$ cat src/rtl/alu_matrix_mac_sequencer.sv
// alu_matrix_mac_sequencer: sequential signed NxN matrix multiply C = A x B on one shared MAC.
// Runtime dimension, wrap/saturate result modes, start/busy/done handshake.
module alu_matrix_mac_sequencer #(
    parameter int N     = 5,
    parameter int W     = 8,
    parameter int ACC_W = 2*W+$clog2(N),
    parameter int DW    = $clog2(N+1)
) (
    input  logic             clk,
    input  logic             rst_n,
    input  logic             start_i,
    input  logic [DW-1:0]    dim_i,
    input  logic             sat_en_i,
    input  logic [N*N*W-1:0] a_flat_i,
    input  logic [N*N*W-1:0] b_flat_i,
    output logic [N*N*W-1:0] c_flat_o,
    output logic             busy_o,
    output logic             done_o,
    output logic             overflow_flag_o
);
    typedef enum logic [1:0] {IDLE, MAC, DONE} state_t;
    // Packed [row][col][bit] matches the row-major flat bus layout exactly.
    typedef logic [N-1:0][N-1:0][W-1:0] mat_t;

    state_t                   state_q, state_d;
    mat_t                     a_q, a_d, b_q, b_d, c_q, c_d;
    logic [DW-1:0]            d_q, d_d, i_q, i_d, j_q, j_d, k_q, k_d;
    logic                     sat_q, sat_d, ovf_q, ovf_d;
    logic signed [ACC_W-1:0]  acc_q, acc_d, sum;
    logic signed [2*W-1:0]    prod;
    logic [ACC_W-W:0]         sum_hi;
    logic [DW-1:0]            dim_eff;
    logic [W-1:0]             sat_val;
    logic                     accept, last_k, last_j, last_i, sum_ovf;

    assign accept  = (state_q == IDLE) && start_i;
    assign dim_eff = (dim_i == '0 || dim_i > DW'(N)) ? DW'(N) : dim_i;
    assign last_k  = k_q == d_q - DW'(1);
    assign last_j  = j_q == d_q - DW'(1);
    assign last_i  = i_q == d_q - DW'(1);
    assign prod    = $signed(a_q[i_q][k_q]) * $signed(b_q[k_q][j_q]);
    assign sum     = acc_q + {{(ACC_W-2*W){prod[2*W-1]}}, prod};
    // The sum fits in W signed bits only when every bit above the W-bit sign bit matches it.
    assign sum_hi  = sum[ACC_W-1:W-1];
    assign sum_ovf = !((&sum_hi) || !(|sum_hi));
    assign sat_val = sum[ACC_W-1] ? {1'b1, {(W-1){1'b0}}} : {1'b0, {(W-1){1'b1}}};

    always_ff @(posedge clk or negedge rst_n) begin
        if (!rst_n) begin
            state_q <= IDLE;
        end else begin
            state_q <= state_d;
        end
    end

    always_comb begin
        state_d = state_q == IDLE ? (start_i ? MAC : IDLE)
                : state_q == MAC  ? ((last_k && last_j && last_i) ? DONE : MAC)
                : IDLE;
    end

    always_comb begin
        busy_o          = state_q == MAC;
        done_o          = state_q == DONE;
        c_flat_o        = c_q;
        overflow_flag_o = ovf_q;
    end

    always_comb begin
        a_d   = a_q;
        b_d   = b_q;
        c_d   = c_q;
        d_d   = d_q;
        sat_d = sat_q;
        ovf_d = ovf_q;
        acc_d = acc_q;
        i_d   = i_q;
        j_d   = j_q;
        k_d   = k_q;
        if (accept) begin
            a_d   = a_flat_i;
            b_d   = b_flat_i;
            c_d   = '0;
            d_d   = dim_eff;
            sat_d = sat_en_i;
            ovf_d = 1'b0;
            acc_d = '0;
            i_d   = '0;
            j_d   = '0;
            k_d   = '0;
        end else if (state_q == MAC) begin
            k_d   = last_k ? '0 : k_q + DW'(1);
            j_d   = last_k ? (last_j ? '0 : j_q + DW'(1)) : j_q;
            i_d   = (last_k && last_j) ? (last_i ? '0 : i_q + DW'(1)) : i_q;
            acc_d = last_k ? '0 : sum;
            if (last_k) begin
                c_d[i_q][j_q] = (sum_ovf && sat_q) ? sat_val : sum[W-1:0];
                ovf_d         = ovf_q | sum_ovf;
            end
        end
    end

    always_ff @(posedge clk or negedge rst_n) begin
        if (!rst_n) begin
            a_q   <= '0;
            b_q   <= '0;
            c_q   <= '0;
            d_q   <= '0;
            sat_q <= 1'b0;
            ovf_q <= 1'b0;
            acc_q <= '0;
            i_q   <= '0;
            j_q   <= '0;
            k_q   <= '0;
        end else begin
            a_q   <= a_d;
            b_q   <= b_d;
            c_q   <= c_d;
            d_q   <= d_d;
            sat_q <= sat_d;
            ovf_q <= ovf_d;
            acc_q <= acc_d;
            i_q   <= i_d;
            j_q   <= j_d;
            k_q   <= k_d;
        end
    end
endmodule

$ cat config.mk
export PLATFORM = ihp-sg13g2
export DESIGN_NAME = alu_matrix_mac_sequencer
export DESIGN_NICKNAME = d
export VERILOG_FILES = /design/src/rtl/alu_matrix_mac_sequencer.sv
export SDC_FILE = /design/constraint.sdc
export NUM_CORES = 1
export LEC_CHECK = 0
export ABC_AREA = 0
export CAP_MARGIN = 20
export CORE_ASPECT_RATIO = 1.4
export CORE_MARGIN = 25
export CORE_UTILIZATION = 35
export CTS_CLUSTER_DIAMETER = 30
export CTS_CLUSTER_SIZE = 7
export DETAILED_ROUTE_END_ITERATION = 10
export DONT_BUFFER_PORTS = 1
export SLEW_MARGIN = 0
export SYNTH_ARGS = -nofsm -noshare
export SYNTH_HDL_FRONTEND = slang
export SYNTH_SLANG_ARGS = --single-unit
$ cat constraint.sdc
create_clock -name clk -period 6.2 [get_ports clk]
set_clock_uncertainty 0.05 [all_clocks]
set_input_delay 0.31 -clock clk [delete_from_list [all_inputs] [get_ports clk]]
set_output_delay 0.31 -clock clk [all_outputs]
set_load 0.05 [all_outputs]
==> impl_metrics.tcl, run 1 <==
set metrics [dict create \
    status "finished with violations" \
    violations "negative hold slack, max-fanout violations" \
    p_sw_share_pct 15.9 \
    start_util_pct 35.4 \
    crit_required_ns 6.39 \
    worstSetupEndpointType "flop" \
    antenna_found_initial 5 \
    globalRouteOverflowTotal 0 \
    grt.total_usage_pct 10.1 \
    crit_path_top_delay_cell "nor3_2" \
    areaGrowthSynthToFinish_pct 26.6 \
    critPathArrivalTime_ns 5.93 \
    clockRootBuffer "buf_16" \
    layout-drive-gt1-share_pct 13.5 \
    synth-main-ff-cell "dfrbpq_1" \
    ys_warn_count 1 \
    dpl_worst_slack_ns 0.0483 \
    cts_sinks 635 \
    drc 0 \
    syn-cell-area_sq_um 65400 \
    grt_pass1_wl_mm 262 \
    dieArea_sq_um 233000 \
    routedWlPerCell_um 43.4 \
    cts.reportedPaths.clkPinSlew_ns 0.02 \
    setup_viol 0 \
    internal_power_mw 11.1 \
    seq_area_sq_um 31100 \
    cp_common_cell "buf_2" \
    drtIter0Drc 2535 \
    grt_start_max_net_pins 358 \
    clock_power_share_pct 56.4 \
    p_comb_share_pct 1.6 \
    routed_wl_mm 188 \
    crit_fanout 8 \
    relSlewSlack_pct 74.9 \
    p_sw_mw 2.10 \
    synth_comb_area_leader "multiplexers" \
    syn_inst 3498 \
    clockBufferDepth 4 \
    finalNonFillerCells 4330 \
    crit_type "flop to flop" \
    insertion_delay_ns 0.44 \
    avgSynthCellArea_sq_um 18.7 \
    worst_hold_path_type "primary input to async pin" \
    multi_input_area_sq_um 28900 \
    gp_congestion 0.601 \
    dieHeight_um 561 \
    rows 134 \
    path_buf_inv 11 \
    fillCellCount 10158 \
    coreArea_sq_um 185000 \
    grt_pass1_vias 30197 \
    drtPass1Iterations 5 \
    p_seq_share_pct 41.9 \
    synthDistinctLibCells 42 \
    yosys-mux-area-fraction_pct 16.7 \
    tightest_slew_ns 0.629 \
    drv_cap 0 \
    max_freq_mhz 174 \
    synthXorXnorAreaFrac_pct 2.62 \
    synth_compound_area_share_pct 11.4 \
    fin_hold_ws_ns -0.0123 \
    synth_seq_cells 635 \
    vias 30733 \
    drv_fanout 1 \
    n_tap_cell 0 \
    hpwl_mm 135 \
    yosys.area_share.simple_pct 13.4 \
    ys_seq_area_share_pct 47.6 \
    cts_tree "done" \
    cts_max_level 5 \
    max_stage_delay_ns 0.33 \
    min_period_ns 5.74 \
    period_share_pct 92.6 \
    cts-buffers-inserted 204 \
    port_buffers 0 \
    drv_slew 0 \
    layout.nets 4622 \
    drtAntennaViolNets 0 \
    die_width_um 415 \
    num_io_pins 610 \
    hold_violations 2 \
    synth_nets 3905 \
    startpoint_type "flop" \
    worst_slack_ns 0.461 \
    max-vdd-ir-drop_mv 2.35 \
    dp_cells 3539 \
    powerDensity_nw_per_um2 160 \
    antenna-diode-count 0 \
    avgViaCountPerCell 7.10 \
    crit_family "compound AO/OA/AOI/OAI gates" \
    p_leak_nw 7170 \
]
## final timing paths
kind                                from            to  slack (ns)  cells past startpoint
worst max-delay path              k_q[2]   c_flat_o[7]        0.46                     37
worst min-delay path               rst_n  c_flat_o[70]       -0.01                      0
worst max register to register    k_q[2]   c_flat_o[7]        0.46                     37
worst min register to register  acc_q[5]      acc_q[5]        0.25                      2
max in group asynchronous          rst_n      b_q[195]        4.40                      7
min in group clk                dim_i[2]        d_q[0]        0.15                      3
## power by group through the flow
stage	clock network, mW	logic (mW)	registers [mW]
finish	7.46	0.218	5.54
global route	7.66	0.227	5.55
CTS	7.38	0.211	5.55
detailed placement	0	0.0314	5.59
global placement	0	0.0307	5.59
floorplan	0	0.00102	5.59
## metal layers
layer   global-route usage, %  routed length (um)  up-vias
Metal3                   15.4               80600     1263
Metal5                      0                 168        -
Metal4                  0.606               10700       21
Metal2                   25.3               96300    15080
Metal1                      -                   -    14369
## cell usage in the layout, fill, tap and decap left out, types with 147 or more instances in the layout
cell / synthesis / routed
nand3_1: 176 / 176
dlygate4sd3_1: 0 / 408
mux2_1: 535 / 535
nand2_1: 401 / 400
dfrbpq_1: 635 / 630
a21oi_1: 244 / 241
buf_16: 10 / 213
o21ai_1: 272 / 272
nor2_1: 148 / 147
buf_1: 149 / 337
## cells in the mapped netlist, types with 32 or more instances
| master | instances | share of area (%) |
|---|---|---|
| a221oi_1 | 50 | 1.1 |
| a22oi_1 | 40 | 0.66 |
| buf_4 | 104 | 2.3 |
| a21oi_1 | 244 | 3.4 |
| and2_1 | 40 | 0.56 |
| buf_1 | 149 | 1.7 |
| nand2_1 | 401 | 4.5 |
| dfrbpq_1 | 635 | 48 |
| nand3_1 | 176 | 2.4 |
| mux4_1 | 32 | 1.9 |
| buf_2 | 65 | 0.90 |
| xnor2_1 | 89 | 2.0 |
| o21ai_1 | 272 | 3.8 |
| a21oi_2 | 70 | 1.6 |
| nor2_1 | 148 | 1.6 |
| buf_8 | 60 | 2.2 |
| a21o_1 | 48 | 0.93 |
| mux2_1 | 535 | 15 |
| inv_1 | 36 | 0.30 |
| nor3_1 | 39 | 0.54 |
## logic make-up after synthesis
kind of cell,Yosys count
compound gates,724
xor+xnor,118
buf+inv,438
flops,635
mux,567
simple gates,1016
## state kept, by name, summed over array words and instances (netlist names)
| signal | count |
|---|---|
| overflow_flag_o | 1 |
| j_q | 3 |
| sat_q | 1 |
| c_flat_o | 200 |
| a_q | 200 |
| k_q | 3 |
| state_q | 2 |
| d_q | 3 |
| i_q | 3 |
| acc_q | 19 |
| b_q | 200 |
## through the flow
stage               instance area (sq um)  TNS (ns)  util (%)  total power [mW]
finish                              82800         0      44.8              13.2
global route                        82800    -0.225      44.8              13.4
CTS                                 82000         0      44.4              13.1
detailed placement                  64400         0      34.8              5.62
global placement                    64400         0      34.8              5.62
floorplan                           65400         0         -              5.59
## area by class of cell
| class | count | share of cell area, % |
|---|---|---|
| clock buffer | 245 | 12.6 |
| clock inverter | 76 | 0.739 |
| inverter | 42 | 0.294 |
| multi-input combinational | 2425 | 34.9 |
| sequential | 635 | 37.6 |
| timing repair buffer | 907 | 13.8 |
## timing repair
item,CTS,global route
endpoints found under the hold margin,404,2
gates resized for setup,0,47
setup endpoints to repair,1,201
pin swaps,1,48
hold buffers,405,3
setup buffers,0,62
gates cloned,0,0
No activity file was read; power rests on OpenSTA's default activity.
==> inputs of run 2 (changes only) <==
==> constraint.sdc (replaced) <==
create_clock -name clk -period 6.2 [get_ports clk]
set_clock_uncertainty 0.05 [all_clocks]
set_input_delay 1.24 -clock clk [delete_from_list [all_inputs] [get_ports clk]]
set_output_delay 1.24 -clock clk [all_outputs]
set_load 0.05 [all_outputs]
==> impl_metrics.tcl, run 2 (same netlist as run 1, synthesis figures left out) <==
set metrics [dict create \
    drv_fanout 1 \
    grt_start_max_net_pins 358 \
    wl_metal2_mm 85.5 \
    routedWlPerCell_um 43.7 \
    cts.reportedPaths.clkPinSlew_ns 0.02 \
    cts_sinks 635 \
    crit_type "flop to flop" \
    clockRootBuffer "buf_16" \
    relSlewSlack_pct 71.8 \
    violations "max-fanout violations" \
    rows 134 \
    drv_slew 0 \
    die_width_um 415 \
    globalRouteOverflowTotal 0 \
    powerDensity_nw_per_um2 170 \
    cts-buffers-inserted 198 \
    multi_input_area_sq_um 28900 \
    port_buffers 0 \
    cts_max_level 5 \
    worst_slack_ns 0.380 \
    drc 0 \
    grt.total_usage_pct 9.20 \
    holdBufCountCts 0 \
    hold_violations 0 \
    min_period_ns 5.82 \
    num_io_pins 610 \
    coreArea_sq_um 185000 \
    avgViaCountPerCell 7.18 \
    drtIter0Drc 2219 \
    drtPass1Iterations 5 \
    fin_hold_ws_ns 0.252 \
    crit_path_top_delay_cell "a221oi_1" \
    routed_wl_mm 171 \
    max_stage_delay_ns 0.27 \
    final_cell_mix "633 x dfrbpq_1, 535 x mux2_1, 397 x nand2_1" \
    mostFrequentLayoutCell "dfrbpq_1" \
    gp_congestion 0.605 \
    start_util_pct 35.4 \
    drtAntennaViolNets 0 \
    grt_pass1_wl_mm 238 \
    n_tap_cell 0 \
    crit_fanout 8 \
    clockBufferDepth 4 \
    max-vdd-ir-drop_mv 5.22 \
    p_leak_nw 7390 \
    worstSetupEndpointType "flop" \
    dr_wl_metal4_mm 8.72 \
    crit_required_ns 6.40 \
    drv_cap 0 \
    dpl_worst_slack_ns 0.198 \
    wl_metal3_mm 76.9 \
    period_share_pct 93.9 \
    worst_hold_path_type "flop to flop" \
    layout-drive-gt1-share_pct 14.1 \
    status "finished with violations" \
    antenna_found_initial 4 \
    insertion_delay_ns 0.43 \
    tightest_slew_ns 0.707 \
    dieArea_sq_um 233000 \
    seq_area_sq_um 31100 \
    grt.busiest_layer "Metal2" \
    areaGrowthSynthToFinish_pct 16.5 \
    startpoint_type "flop" \
    hpwl_mm 135 \
    max_freq_mhz 172 \
    vias 28169 \
    grt_pass1_vias 27921 \
    metal3_usage_pct 14.8 \
    cts_tree "done" \
    layout.nets 4217 \
    critPathArrivalTime_ns 6.02 \
    metal2_usage_pct 22.3 \
    grtUsagemetal4_pct 0.451 \
    cp_common_cell "buf_8" \
    setup_viol 0 \
    fillCellCount 10815 \
    dieHeight_um 561 \
]
[run 2: cell count changes in the layout (fill, tap and decap cells not counted), moves of 8 or more]
cell	delta
buf_16	+8
buf_1	+26
buf_2	-19
inv_4	-10
dlygate4sd3_1	-408
buf_8	-11
[run 2: metal layers]
metal	vias up	share of wire [%]
Metal3	1045	45
Metal2	13531	50
Metal1	13559	-
Metal5	-	0.18
Metal4	34	5.1
[run 2: what timing repair did]
action | CTS | global route
setup endpoints to repair | 0 | 202
setup buffers | 0 | 69
resized for setup | 0 | 41
[run 2: area by class of cell]
cell class	count	area share (%)
flip-flops and latches	635	40.9
clock buffers	240	13.7
diodes	1	0.00715
multi-input cells	2425	38.0
clock inverters	73	0.724
repair buffers	508	6.45
inverters	42	0.319
[run 2: worst max-delay path, delay by kind of cell, from the launching register on]
| family | cells | cell delay, ns |
|---|---|---|
| AOI/OAI and AO/OA | 16 | 2.50 |
| xor gates and xnor gates | 1 | 0.24 |
| buffers and inverters | 8 | 0.94 |
| muxes | 1 | 0.19 |
| DFF | 1 | 0.19 |
| and+or+nand+nor | 10 | 1.53 |
[run 2: through the flow]
stage          utilization (%)  total power [mW]  setup TNS [ns]  cells  instance area, sq um
3_5_place_dp              34.9              5.62               0   3541                 64400
3_3_place_gp              34.9              5.62               0   3541                 64400
2_1_floorplan                -              5.59               0   3498                 65400
4_1_cts                   40.8              12.9               0   3854                 75400
5_1_grt                   41.2              13.2          -0.227   3923                 76100
6_report                  41.2              12.9               0   3924                 76100
[run 2: path summary, 6_finish.rpt]
path	start	endpoint	slack (ns)	depth (start not counted)
hold / removal	acc_q[3]	acc_q[3]	0.25	2
max in group asynchronous	rst_n	a_q[123]	3.44	6
hold reg to reg	acc_q[3]	acc_q[3]	0.25	2
setup reg to reg	k_q[0]	c_flat_o[22]	0.38	36
setup / recovery	k_q[0]	c_flat_o[22]	0.38	36
min in group asynchronous	rst_n	c_flat_o[64]	0.93	0
[run 2: power by group]
part	switching [mW]	internal, mW
clock	1.94	5.42
combinational	0.0251	0.00579
sequential	0	5.54
total	1.96	11.0
==> inputs of run 3 (changes only) <==
--- a/config.mk
+++ b/config.mk
@@ -14,6 +14,7 @@
 export CTS_CLUSTER_SIZE = 7
 export DETAILED_ROUTE_END_ITERATION = 10
 export DONT_BUFFER_PORTS = 1
+export GPL_TIMING_DRIVEN = 0
 export SLEW_MARGIN = 0
 export SYNTH_ARGS = -nofsm -noshare
 export SYNTH_HDL_FRONTEND = slang
==> impl_metrics.tcl, run 3 (same netlist as run 1, synthesis figures left out) <==
set metrics [dict create \
    max_freq_mhz 161 \
    wl_metal3_mm 92.0 \
    hold_violations 0 \
    insertion_delay_ns 0.43 \
    layout-drive-gt1-share_pct 19.7 \
    violations "max-fanout violations, negative setup slack" \
    dp_cells 3699 \
    avgViaCountPerCell 7.28 \
    clockRootBuffer "buf_16" \
    grt.total_usage_pct 11.0 \
    cts-buffers-inserted 201 \
    cts_tree "done" \
    period_share_pct 100 \
    dieArea_sq_um 233000 \
    cts_sinks 635 \
    final_cell_mix "632 x dfrbpq_1, 534 x mux2_1, 443 x buf_1" \
    dr_wl_metal4_mm 13.9 \
    n_tap_cell 0 \
    p_sw_mw 1.99 \
    antenna_found_initial 7 \
    multi_input_area_sq_um 29100 \
    p_sw_share_pct 15.3 \
    rows 134 \
    drtIter0Drc 2658 \
    rsz0062_at_grt "yes" \
    min_period_ns 6.22 \
    max_stage_delay_ns 0.28 \
    routed_wl_mm 209 \
    port_buffers 0 \
    grt_pass1_vias 29453 \
    mostFrequentLayoutCell "dfrbpq_1" \
    worstSetupEndpointType "flop" \
    cts_max_level 5 \
    max-vdd-ir-drop_mv 3.47 \
    relSlewSlack_pct 73.1 \
    cts.reportedPaths.clkPinSlew_ns 0.02 \
    power_mw 13.0 \
    layout.nets 4565 \
    coreArea_sq_um 185000 \
    hpwl_mm 163 \
    fin_util_pct 44.9 \
    p_leak_nw 7130 \
    setup_viol 5 \
    start_util_pct 35.4 \
    grt_start_max_net_pins 332 \
    tightest_slew_ns 0.674 \
    crit_required_ns 6.44 \
    routedWlPerCell_um 48.9 \
    p_seq_share_pct 42.6 \
    critPathArrivalTime_ns 6.46 \
    drc 0 \
    clock_power_share_pct 57.1 \
    internal_power_mw 11.0 \
    crit_type "flop to flop" \
    p_comb_share_pct 0.3 \
    wl_metal2_mm 103 \
    dieHeight_um 561 \
    areaGrowthSynthToFinish_pct 26.9 \
    powerDensity_nw_per_um2 157 \
    clockBufferDepth 4 \
    drtAntennaViolNets 0 \
    drtPass1Iterations 5 \
    drv_slew 0 \
    globalRouteOverflowTotal 0 \
    grt_pass1_wl_mm 275 \
    drv_cap 0 \
    gp_congestion 0.590 \
    startpoint_type "flop" \
    worst_slack_ns -0.0168 \
    seq_area_sq_um 31100 \
    crit_fanout 8 \
    die_width_um 415 \
    num_io_pins 610 \
    drv_fanout 1 \
    vias 31141 \
    status "finished with violations" \
    fin_hold_ws_ns 0.252 \
    crit_path_top_delay_cell "o21ai_1" \
    worst_hold_path_type "flop to flop" \
    finalNonFillerCells 4280 \
    fillCellCount 10373 \
    routed.top_layer "Metal5" \
]
[run 3: cell types whose count changed in the layout (fill, tap and decap cells not counted), sizes merged]
cell         delta
antennanp       +2
buf           +341
dlygate4sd2     +8
inv             +5
[run 3: path summary, 6_finish.rpt]
kind                                 end  startpoint  cells past startpoint  slack [ns]
min in group asynchronous   c_flat_o[70]       rst_n                      0        0.92
max                        c_flat_o[126]      i_q[0]                     47       -0.02
max reg2reg                c_flat_o[126]      i_q[0]                     47       -0.02
min reg2reg                     acc_q[3]    acc_q[3]                      2        0.25
max in group asynchronous         a_q[1]       rst_n                      6        3.62
min                             acc_q[3]    acc_q[3]                      2        0.25
[run 3: power groups by stage]
stage	sequential [mW]	clock (mW)	combinational [mW]
after floorplan	5.59	0	0.00102
after CTS	5.55	7.43	0.0262
after global routing	5.54	7.63	0.0400
final	5.54	7.43	0.0376
after global placement	5.61	0	0.00127
after detailed placement	5.59	0	0.0262
[run 3: per-layer routing]
metal   global-route usage (%)  up-vias
Metal3                    17.5     1478
Metal2                    26.7    15357
Metal4                   0.803       39
Metal1                       -    14267
Metal5                  0.0263        -
[run 3: metrics by stage]
step	setup WS, ns	area, sq um	TNS [ns]
floorplan	1.27	65400	0
global placement	-0.0160	65400	-0.0231
detailed placement	-1.83	66900	-331.63
CTS	0.000659	79700	0
global route	-0.291	83000	-37.51
finish	-0.0168	83000	-0.0380
[run 3: final cells by class]
cell class                 count  share of cell area (%)
inverter                      42                   0.295
antenna                        3                  0.0197
buffer                       387                    6.73
timing repair buffer         466                    7.08
clock buffer                 244                    12.7
multi-input combinational   2425                    35.0
sequential                   635                    37.5
clock inverter                78                   0.682
[run 3: critical path, delay by kind of cell, from the launching register on]
kind / cells / cell delay (ns)
XOR/XNOR: 3 / 0.50
AO/OA/AOI/OAI: 15 / 2.11
AND/OR/NAND/NOR: 7 / 0.80
buffers and inverters: 20 / 2.01
flip-flops: 1 / 0.21
multiplexers: 2 / 0.41
[run 3: what timing repair did]
action	4_1_cts	5_1_grt
gates resized for setup	218	229
pin swaps	72	241
setup buffers	100	121
endpoints found under the setup margin	208	203
hold buffers	0	0
